$ cat src/rtl/sign_mag_decoder.sv
// sign_mag_decoder: two's-complement to sign/magnitude converter, resolved serially.
// Latency: operand accepted at edge E0, result held with out_valid=1 after edge E0+N,
//          N = 32/STEP_BITS (8 at the default), the same for every operand and build.
// Backpressure: in_ready only in IDLE; the result is held in DONE until out_ready=1.
//
// Parameters
//   STEP_BITS  bits of magnitude resolved per cycle (1, 2, 4, 8, 16 or 32)
// Build option
//   SIGN_MAG_SATURATE_EN  when defined, operand 0x80000000 gives out_mag = 0x7FFFFFFF
//                         instead of the wrapped 0x80000000 (out_ovf = 1 in both builds)
// Ports
//   clk        rising-edge clock
//   rst        synchronous active-high reset
//   in_valid   in_data holds an operand
//   in_ready   block accepts an operand (IDLE only)
//   in_data    32-bit two's-complement operand
//   out_valid  result available (DONE only)
//   out_ready  consumer takes the result; ignored outside DONE
//   out_sign   1 = operand was negative
//   out_mag    32-bit unsigned magnitude, modulo 2^32
//   out_ovf    operand was 0x80000000
module sign_mag_decoder #(
  parameter int STEP_BITS = 4
) (
  input  logic        clk,
  input  logic        rst,
  input  logic        in_valid,
  output logic        in_ready,
  input  logic [31:0] in_data,
  output logic        out_valid,
  input  logic        out_ready,
  output logic        out_sign,
  output logic [31:0] out_mag,
  output logic        out_ovf
);

  localparam int N  = 32 / STEP_BITS;
  localparam int CW = (N > 1) ? $clog2(N) : 1;
  localparam logic [CW-1:0] LAST_CNT = CW'(N - 1);

  typedef enum logic [1:0] {
    IDLE = 2'd0,
    BUSY = 2'd1,
    DONE = 2'd2
  } state_t;

  state_t          state_q, state_d;
  logic [31:0]     opnd_q,  opnd_d;
  logic [31:0]     mag_q,   mag_d;
  logic            sign_q,  sign_d;
  logic            ovf_q,   ovf_d;
  logic            carry_q, carry_d;
  logic [CW-1:0]   count_q, count_d;

  logic                 accept;
  logic                 take;
  logic                 last_step;
  logic [STEP_BITS-1:0] chunk;
  logic [STEP_BITS:0]   neg_sum;
  logic [STEP_BITS-1:0] res;
  logic [31:0]          res_ext;
  logic [31:0]          mag_shift;

  assign accept    = in_valid && (state_q == IDLE);
  assign take      = out_ready && (state_q == DONE);
  assign last_step = (state_q == BUSY) && (count_q == LAST_CNT);

  // The operand is shifted right one chunk per cycle, so the chunk being
  // resolved (chunk[count], LSB first) always sits in the low bits.
  assign chunk   = opnd_q[STEP_BITS-1:0];

  // Negation chunk by chunk: invert and add the carry rippled from the
  // previous (lower) chunk. The extra top bit is the carry-out.
  assign neg_sum = {1'b0, ~chunk} + {{STEP_BITS{1'b0}}, carry_q};
  assign res     = sign_q ? neg_sum[STEP_BITS-1:0] : chunk;

  // Resolved chunks enter at the top of mag and move down one chunk per
  // cycle; after N steps chunk 0 has reached bit 0.
  assign res_ext   = 32'(res);
  assign mag_shift = (mag_q >> STEP_BITS) | (res_ext << (32 - STEP_BITS));

  // ---------------------------------------------------------------------------
  // State register (FSM state plus datapath registers)
  // ---------------------------------------------------------------------------
  always_ff @(posedge clk) begin
    if (rst) begin
      state_q <= IDLE;
      opnd_q  <= '0;
      mag_q   <= '0;
      sign_q  <= 1'b0;
      ovf_q   <= 1'b0;
      carry_q <= 1'b0;
      count_q <= '0;
    end else begin
      state_q <= state_d;
      opnd_q  <= opnd_d;
      mag_q   <= mag_d;
      sign_q  <= sign_d;
      ovf_q   <= ovf_d;
      carry_q <= carry_d;
      count_q <= count_d;
    end
  end

  // ---------------------------------------------------------------------------
  // Next-state logic
  // ---------------------------------------------------------------------------
  always_comb begin
    state_d = state_q;
    unique case (state_q)
      IDLE: if (accept)    state_d = BUSY;
      BUSY: if (last_step) state_d = DONE;
      // Leaving DONE always goes through IDLE, so no accept can overlap
      // the cycle in which the result is taken.
      DONE: if (take)      state_d = IDLE;
      default:             state_d = IDLE;
    endcase
  end

  // ---------------------------------------------------------------------------
  // Datapath next-state
  // ---------------------------------------------------------------------------
  always_comb begin
    opnd_d  = opnd_q;
    mag_d   = mag_q;
    sign_d  = sign_q;
    ovf_d   = ovf_q;
    carry_d = carry_q;
    count_d = count_q;

    if (accept) begin
      opnd_d  = in_data;
      mag_d   = '0;
      sign_d  = in_data[31];
      ovf_d   = (in_data == 32'h8000_0000);
      carry_d = 1'b1;
      count_d = '0;
    end else if (state_q == BUSY) begin
      opnd_d  = opnd_q >> STEP_BITS;
      mag_d   = mag_shift;
      // The carry is only meaningful for negative operands; the final
      // carry-out is simply left in carry_q and never used.
      carry_d = sign_q ? neg_sum[STEP_BITS] : carry_q;
      count_d = last_step ? '0 : count_q + CW'(1);
`ifdef SIGN_MAG_SATURATE_EN
      // Clamp on the last step so latency matches the wrapping build.
      if (last_step && ovf_q) mag_d = 32'h7FFF_FFFF;
`endif
    end
  end

  // ---------------------------------------------------------------------------
  // Outputs
  // ---------------------------------------------------------------------------
  always_comb begin
    in_ready  = (state_q == IDLE);
    out_valid = (state_q == DONE);
    out_sign  = sign_q;
    out_mag   = mag_q;
    out_ovf   = ovf_q;
  end

endmodule

$ cat config.mk
export PLATFORM = ihp-sg13g2
export DESIGN_NAME = sign_mag_decoder
export DESIGN_NICKNAME = d
export VERILOG_FILES = /design/src/rtl/sign_mag_decoder.sv
export SDC_FILE = /design/constraint.sdc
export NUM_CORES = 1
export LEC_CHECK = 0
export BUFFER_PORTS_ARGS = -buffer_cell sg13g2_buf_2
export CAP_MARGIN = 20
export CORE_ASPECT_RATIO = 0.9
export CORE_MARGIN = 20
export CORE_UTILIZATION = 55
export CTS_CLUSTER_DIAMETER = 120
export DETAILED_ROUTE_END_ITERATION = 8
export PLACE_DENSITY_LB_ADDON = 0.12
export SYNTH_ARGS = -nofsm -noshare
export SYNTH_HDL_FRONTEND = slang
export SYNTH_SLANG_ARGS = --single-unit
$ cat constraint.sdc
create_clock -name clk -period 0.94 [get_ports clk]
set_input_delay 0.188 -clock clk [delete_from_list [all_inputs] [get_ports clk]]
set_output_delay 0.188 -clock clk [all_outputs]
set_load 0.02 [all_outputs]
==> results of run 1 <==
-- cell usage in the layout, fill, tap and decap left out, types with 2 or more instances in the layout --
master / instances
nand2_1: 83
buf_2: 79
tiehi: 72
dfrbpq_1: 69
a21oi_1: 61
buf_1: 37
buf_8: 35
a22oi_1: 28
nand2_2: 11
nor4_1: 9
inv_1: 9
a21oi_2: 7
nor2_1: 7
nand3_1: 5
buf_4: 5
o21ai_1: 4
nand2b_1: 4
nor3_1: 4
xor2_1: 3
dfrbpq_2: 3
nor2_2: 2
xnor2_1: 2
and4_1: 2
or3_1: 2
nand4_1: 2
-- cell families (layout without fill, tap and decap cells) --
| family | after synthesis | after routing | synth area share |
|---|---|---|---|
| AO/OA/AOI/OAI | 101 | 101 | 0.157 |
| XOR/XNOR | 5 | 5 | 0.0118 |
| flip-flops | 72 | 72 | 0.571 |
| other | 1 | 72 | 0.00118 |
| buffers and inverters | 55 | 167 | 0.0808 |
| AND/OR/NAND/NOR | 136 | 136 | 0.178 |
-- flip-flops by register name, summed over array words and instances, names as in the netlist --
| signal | cells |
|---|---|
| carry_q | 1 |
| count_q | 3 |
| opnd_q | 32 |
| out_mag | 32 |
| out_ovf | 1 |
| out_sign | 1 |
| state_q | 2 |
-- worst paths after layout --
check	start	to	slack [ns]	depth (start not counted)
worst max-delay path	state_q[1]$_SDFFE_PP0P_	out_ovf$_SDFFE_PP0P_	-0.05	7
worst min-delay path	in_data[29]	opnd_q[29]$_SDFFE_PP0P_	0.05	3
worst max register to register	state_q[1]$_SDFFE_PP0P_	out_ovf$_SDFFE_PP0P_	-0.05	7
worst min register to register	out_mag[1]$_SDFFE_PP0P_	out_mag[1]$_SDFFE_PP0P_	0.29	2
-- power groups by stage --
stage	Combinational (mW)	Clock (mW)	Sequential, mW
after floorplan	0.274	0	4.34
after global placement	0.448	0	4.35
after detailed placement	0.456	0	4.36
after CTS	0.482	2.18	4.31
after global routing	0.617	2.30	4.32
final	0.563	2.15	4.32
-- through the flow --
stage               std cells  utilization  setup TNS [ns]  worst slack (ns)  cell area, um^2
floorplan                 441            -               0            0.0314             6690
global placement          519        0.704          -0.227           -0.0898             7410
detailed placement        519        0.704           -1.09           -0.0832             7410
CTS                       551        0.757          -0.114           -0.0583             7960
global route              553        0.783           -2.14            -0.103             8240
finish                    553        0.783          -0.367           -0.0494             8240
-- what timing repair did --
action | 4_1_cts | 5_1_grt
pin swaps | 2 | 5
resized for setup | 14 | 43
endpoints found under the setup margin | 57 | 65
hold buffers | 1 | 0
setup buffers | 6 | 2
endpoints found under the hold margin | 1 | 0
-- layer usage --
metal | vias to the layer above | wire length, um | global-route usage
Metal5 | - | 21 | 0
Metal4 | 2 | 268 | 0
Metal3 | 64 | 5370 | 0.124
Metal2 | 1341 | 7000 | 0.214
Metal1 | 1595 | - | -
-- cell type report --
class                           count  area (um^2)
Fill cell                         453         2280
Multi-Input combinational cell    242         2230
Tie cell                           72          523
Clock buffer                       17          392
Inverter                            2         12.7
Clock inverter                      8         43.5
Timing Repair Buffer              140         1510
Sequential cell                    72         3530
-- worst max-delay path, stage by stage, from the launching register on --
cell,delay [ns]
dfrbpq_2,0.21
nor2_2,0.09
buf_2,0.10
buf_2,0.09
buf_8,0.07
nand3_1,0.12
nor3_1,0.11
a21o_1,0.10
==> reports/qor.yml, run 1 <==
power.leakage_nw: 196
switching_share: 0.169
std_cell_rows: 25
hold_viol: 0
dp_hpwl_um: 9530
ant_nets: 0
timing.critical_path.from_type: "register"
drc: 0
vdd_drop_max_uv: 6990
cap_viol_max_count: 0
pin_count: 72
clock_path_buffers: 2
yosys_warnings: 1
clock.fmax_mhz: 1010
die-area_um2: 21300
min_period_ns: 0.989
drive_gt1_frac: 0.264
viasPerCell: 5.43
synth-seq-cells: 72
cts_buffers: 17
grt_setup_unrepaired: "yes"
grt_max_degree: 17
gr-usage-all-layers: 0.0814
clock_power_share: 0.306
coreArea_um2: 10500
clock-sinks: 72
cts_tree: "done"
routed-via-count: 3002
syn_inst: 370
area_growth_pct: 33.5
critical_path_class: "register to register"
nNetsFinal: 583
fin_crit_sh: 1.05
end_kind: "register"
cp.arrival_ns: 1.21
min_path_type: "input pin to register"
status: "complete, but fails checks"
p_per_area_nw_per_um2: 853
first_iter_violations: 191
die_h_um: 141
max_slew.worst_pin.slew_ns: 0.218
relSlewSlack: 0.913
cp_max_fo: 4
synthFlopType: "dfrbpq_1"
post_drt_wl_per_cell_um: 22.9
ys_top_cells_by_count: "nand2_1 (93), dfrbpq_1 (72), a21oi_1 (68)"
post-synth-top-area-fraction: 0.571
antenna_cells: 0
cts_max_level: 4
syn_avg_cell_area_um2: 16.7
io_buffers: 71
taps: 0
seq_area_frac_synth: 0.571
p_seq_frac: 0.614
netlist_area_um2: 6180
setup_violations: 19
overflow: 0
synth.most_common_cell: "nand2_1"
switching_power_mw: 1.19
finClkSkew_ns: 0.00470
clk_latency_ns: 0.33
synthTopCellsByArea: "dfrbpq_1 (57%), nand2_1 (11%), a21oi_1 (10%)"
drv_fanout: 1
wl_um: 12700
p_comb_frac: 0.080
routabilityCongestion: 0.528
dr.pass1.iters: 4
root_buffer: "buf_4"
ys_types: 27
die_x_um: 152
violations: "fanout limit, setup timing"
cp_data_required_time_ns: 1.16
synth_top_cell_by_area: "dfrbpq_1"
start_util: 0.587
p_total_mw: 7.03
antenna_found_initial: 0
fin_ws_ns: -0.0494
grt_pass1_wl_um: 19300
hold-worst-slack_ns: 0.0453
drv_slew: 0
p_int_mw: 5.84
path_clk_slew_ns: 0.03
grt_pass1_vias: 3053
Power figures use the tool's default switching activity.
==> run 2, diff against run 1 <==
--- a/config.mk
+++ b/config.mk
@@ -12,7 +12,8 @@
 export CORE_UTILIZATION = 55
 export CTS_CLUSTER_DIAMETER = 120
 export DETAILED_ROUTE_END_ITERATION = 8
-export PLACE_DENSITY_LB_ADDON = 0.12
+export PLACE_DENSITY = 0.93
+export SKIP_CTS_REPAIR_TIMING = 1
 export SYNTH_ARGS = -nofsm -noshare
 export SYNTH_HDL_FRONTEND = slang
 export SYNTH_SLANG_ARGS = --single-unit
==> reports/qor.yml, run 2 (synthesis gave the netlist of run 1 again) <==
cts_buffers: 17  # unchanged
first_iter_violations: 313  # +64%
antenna_found_initial: 0  # unchanged
finClkSkew_ns: 0.00673  # +0.00203 ns
r2r-start: "state_q[0]$_SDFFE_PP0P_"
relSlewSlack: 0.909  # -0.00411
post_drt_wl_per_cell_um: 26.2  # +15%
dpl_worst_slack_ns: -0.103  # -0.0194 ns
power.leakage_nw: 215  # +9.8%
pin_count: 72  # unchanged
wl_metal4_um: 980  # +270%
cp_max_fo: 5  # +1
cpMaxStageDelayCell: "dfrbpq_2"
die_h_um: 141  # unchanged
ant_nets: 0  # unchanged
slowest_delay_ns: 0.21  # about the same
r2r_slack_ns: -0.06  # about the same
crit_path_start: "state_q[0]$_SDFFE_PP0P_"
overflow: 0  # unchanged
wirelength_metal2_um: 8030  # +15%
drive_gt1_frac: 0.249  # -0.0154
area_growth_pct: 31.3
grt_max_degree: 17  # unchanged
routed-via-count: 3246  # +8.1%
dr_wl_metal3_um: 5340  # -0.54%
min_path_type: "input pin to register"
cts_max_level: 4  # unchanged
drc: 0  # unchanged
path_cells: "buf_2, nor2_2, buf_8"
io_buffers: 71  # unchanged
endpoint: "out_valid"
routabilityCongestion: 0.540  # +2.3%
die_x_um: 152  # unchanged
drv_slew: 0  # unchanged
fin_crit_sh: 1.07  # +0.0146
cp_data_required_time_ns: 0.75  # -0.41 ns
cp.arrival_ns: 0.82  # -0.39 ns
grt_setup_unrepaired: "yes"
p_per_area_nw_per_um2: 869  # +1.9%
clk_latency_ns: 0.34  # about the same
viasPerCell: 5.93  # +9.3%
clock_path_buffers: 2  # unchanged
final_cells: 547  # -1.1%
end_kind: "output pin"
topRoutingLayerUsed: "Metal4"
drv_fanout: 1  # unchanged
fin_ws_ns: -0.0631  # -0.0137 ns
grt_pass1_wl_um: 19800  # +2.5%
coreArea_um2: 10500  # unchanged
clock-sinks: 72  # unchanged
violations: "fanout limit, setup timing"
nNetsFinal: 577  # -1.0%
p_total_mw: 7.04  # +0.21%
reg2reg_depth: 7  # unchanged
hold-worst-slack_ns: 0.0461  # +0.000789 ns
gr-usage-all-layers: 0.0823  # +0.000934
critical_path_class: "register to output pin"
std_cell_rows: 25  # unchanged
start_util: 0.587  # unchanged
setup_violations: 20  # +1
dr.pass1.iters: 4  # unchanged
path_clk_slew_ns: 0.03  # about the same
antenna_cells: 0  # unchanged
max_slew.worst_pin.slew_ns: 0.229  # +0.0103 ns
vdd_drop_max_uv: 16100  # +130%
taps: 0  # unchanged
clock.fmax_mhz: 997  # -1.4%
fillers: 400  # -12%
cap_viol_max_count: 0  # unchanged
hold_viol: 0  # unchanged
place_area_um2: 7340  # -1.0%
timing.critical_path.from_type: "register"
final_cell_mix: "nand2_1 (91), buf_2 (80), tiehi (72)"
fin_area_um2: 8110  # -1.7%
grt_pass1_vias: 3037  # -0.52%
layout_commonest_cell: "nand2_1"
status: "complete, but fails checks"
die-area_um2: 21300  # unchanged
dp_hpwl_um: 10100  # +5.8%
timing.rr.end: "opnd_q[20]$_SDFFE_PP0P_"
wl_um: 14300  # +13%
cts_tree: "done"
root_buffer: "buf_4"
dp_cells: 508  # -2.1%
min_period_ns: 1.00  # +0.0137 ns
-- run 2: how the worst min path moves through the flow --
stage,startpoint,end,slack (ns),cells past startpoint
5_1_grt,in_data[28],opnd_q[28]$_SDFFE_PP0P_,0.03,3
4_1_cts,in_data[30],opnd_q[30]$_SDFFE_PP0P_,0.04,3
2_1_floorplan,opnd_q[10]$_SDFFE_PP0P_,opnd_q[10]$_SDFFE_PP0P_,0.28,2
3_5_place_dp,opnd_q[11]$_SDFFE_PP0P_,opnd_q[11]$_SDFFE_PP0P_,0.29,2
3_3_place_gp,opnd_q[12]$_SDFFE_PP0P_,opnd_q[12]$_SDFFE_PP0P_,0.28,2
6_report,in_data[28],opnd_q[28]$_SDFFE_PP0P_,0.05,3
-- run 2: per-stage QoR --
step,utilization,setup TNS (ns)
finish,0.771,-0.676
global route,0.771,-2.44
CTS,0.739,-0.481
detailed placement,0.697,-0.125
global placement,0.697,-0.0738
floorplan,-,0
-- run 2: area by class of cell --
| cell class | count | area [um^2] | share of cell area |
|---|---|---|---|
| Multi-Input combinational cell | 242 | 2180 | 0.269 |
| Timing Repair Buffer | 134 | 1420 | 0.175 |
| Clock buffer | 17 | 392 | 0.0483 |
| Sequential cell | 72 | 3530 | 0.436 |
| Clock inverter | 8 | 43.5 | 0.00537 |
| Inverter | 2 | 12.7 | 0.00157 |
| Tie cell | 72 | 523 | 0.0644 |
-- run 2: worst max-delay path: cells and delay by family (launching register included) --
family / cells / cell delay (ns)
flops: 1 / 0.21
buf+inv: 2 / 0.19
simple gates: 1 / 0.09
-- run 2: power breakdown --
group	total [mW]	switching (mW)	internal, mW
logic	0.551	0.309	0.242
registers	4.32	0.0472	4.27
clock network	2.18	0.867	1.31
total	7.04	1.22	5.82
-- run 2: layer usage --
metal   global-route usage  vias to the layer above
Metal5                   0                        -
Metal4             0.00329                        0
Metal3               0.116                      154
Metal2               0.226                     1505
Metal1                   -                     1587
==> run 3, diff against run 2 <==
--- a/config.mk
+++ b/config.mk
@@ -14,6 +14,8 @@
 export DETAILED_ROUTE_END_ITERATION = 8
 export PLACE_DENSITY = 0.93
 export SKIP_CTS_REPAIR_TIMING = 1
+export SKIP_LAST_GASP = 1
+export SLEW_MARGIN = 30
 export SYNTH_ARGS = -nofsm -noshare
 export SYNTH_HDL_FRONTEND = slang
 export SYNTH_SLANG_ARGS = --single-unit
==> reports/qor.yml, run 3 (synthesis gave the netlist of run 1 again) <==
final_cell_mix: "nand2_1 (91), buf_2 (80), tiehi (72)"
dr.pass1.iters: 4  # unchanged
relSlewSlack: 0.913  # +0.00379
grt_max_degree: 17  # unchanged
cp_common_cell: "buf_2"
fin_ws_ns: -0.0742  # -0.0110 ns
r2r-start: "state_q[0]$_SDFFE_PP0P_"
first_iter_violations: 360  # +15%
antenna_cells: 0  # unchanged
status: "complete, but fails checks"
drive_gt1_frac: 0.249  # unchanged
hold_viol: 0  # unchanged
io_buffers: 71  # unchanged
final_util: 0.771  # unchanged
path_cells: "nor2_2, buf_2, and2_2, buf_2, buf_8, a22oi_1, a21oi_2"
dr_wl_metal3_um: 5370  # +0.52%
end_kind: "register"
p_total_mw: 7.05  # about the same
min_path_type: "input pin to register"
power.leakage_nw: 215  # about the same
antenna_found_initial: 0  # unchanged
cp.arrival_ns: 1.23  # +0.41 ns
clock.fmax_mhz: 986  # -1.1%
finClkSkew_ns: 0.00701  # +0.000274 ns
finalSetupTns_ns: -0.725  # -0.0489 ns
root_buffer: "buf_4"
p_per_area_nw_per_um2: 869  # about the same
violations: "fanout limit, setup timing"
critical_path_class: "register to register"
clock-sinks: 72  # unchanged
min_period_ns: 1.01  # +0.0110 ns
cp_num_cells: 7  # +4
critPathTopFamily: "buffers and inverters"
gr-usage-all-layers: 0.0823  # unchanged
die_h_um: 141  # unchanged
r2r_slack_ns: -0.07  # about the same
clock_path_buffers: 2  # unchanged
overflow: 0  # unchanged
hold_start: "in_data[28]"
wl_um: 14300  # about the same
drv_slew: 0  # unchanged
start_util: 0.587  # unchanged
area_growth_pct: 31.3  # unchanged
slowest_delay_ns: 0.21  # about the same
timing.rr.end: "opnd_q[19]$_SDFFE_PP0P_"
post_drt_wl_per_cell_um: 26.2  # about the same
setup_violations: 21  # +5.0%
grt_pass1_wl_um: 19800  # unchanged
reg2reg_depth: 7  # unchanged
clk_latency_ns: 0.34  # about the same
drv_fanout: 1  # unchanged
vdd_drop_max_uv: 16100  # -0.18%
grt_pass1_vias: 3037  # unchanged
path_clk_slew_ns: 0.03  # about the same
path_buf_inv: 3  # +1
cp_data_required_time_ns: 1.15  # +0.40 ns
routed-via-count: 3262  # +0.49%
wl_metal4_um: 901  # -8.1%
ant_nets: 0  # unchanged
timing.critical_path.from_type: "register"
hold_depth: 3  # unchanged
cpMaxStageDelayCell: "dfrbpq_2"
max_slew.worst_pin.slew_ns: 0.219  # -0.00951 ns
coreArea_um2: 10500  # unchanged
die_x_um: 152  # unchanged
cts_tree: "done"
cp_max_fo: 5  # unchanged
routabilityCongestion: 0.540  # unchanged
dp_hpwl_um: 10100  # unchanged
die-area_um2: 21300  # unchanged
drc: 0  # unchanged
dpl_worst_slack_ns: -0.103  # unchanged
cap_viol_max_count: 0  # unchanged
pin_count: 72  # unchanged
nNetsFinal: 577  # unchanged
worstHoldEndpoint: "opnd_q[28]$_SDFFE_PP0P_"
fin_crit_sh: 1.08  # +0.0117
cts_buffers: 17  # unchanged
taps: 0  # unchanged
viasPerCell: 5.96  # +0.49%
grt_setup_unrepaired: "yes"
cts_max_level: 4  # unchanged
std_cell_rows: 25  # unchanged
wirelength_metal2_um: 8080  # +0.65%
layout_commonest_cell: "nand2_1"
[run 3: worst max-delay path by stage]
stage | startpoint | endpoint
2_1_floorplan | state_q[0]$_SDFFE_PP0P_ | opnd_q[22]$_SDFFE_PP0P_
3_3_place_gp | in_data[2] | out_ovf$_SDFFE_PP0P_
3_5_place_dp | in_data[11] | out_ovf$_SDFFE_PP0P_
4_1_cts | state_q[1]$_SDFFE_PP0P_ | out_valid
5_1_grt | state_q[0]$_SDFFE_PP0P_ | out_valid
6_report | state_q[0]$_SDFFE_PP0P_ | opnd_q[19]$_SDFFE_PP0P_
[run 3: worst min-delay path: stages]
cell and delay (ns):
buf_2 0.07, nand2_2 0.04, a21oi_2 0.05
[run 3: final cells by class]
cell class / count / area [um^2]
clock inverter: 8 / 43.5
inverter: 2 / 12.7
timing repair buffer: 134 / 1420
tie: 72 / 523
multi-input combinational: 242 / 2180
sequential: 72 / 3530
fill: 400 / 2410
clock buffer: 17 / 392
[run 3: layer usage]
layer | GRT usage | share of wire | up-vias
Metal1 | - | - | 1586
Metal2 | 0.226 | 0.56 | 1527
Metal3 | 0.116 | 0.37 | 149
Metal4 | 0.00329 | 0.063 | 0
Metal5 | 0 | 0 | -
[run 3: report_power, final]
part | switching, mW | total, mW | internal (mW)
combinational | 0.309 | 0.551 | 0.242
sequential | 0.0478 | 4.32 | 4.27
clock | 0.868 | 2.18 | 1.31
total | 1.22 | 7.05 | 5.82
[run 3: through the flow]
stage               area, um^2  instances  hold slack [ns]
finish                    8110        547           0.0481
global route              8110        547           0.0267
CTS                       7770        533           0.0389
detailed placement        7340        508            0.291
global placement          7340        508            0.284
floorplan                 6690        441            0.278
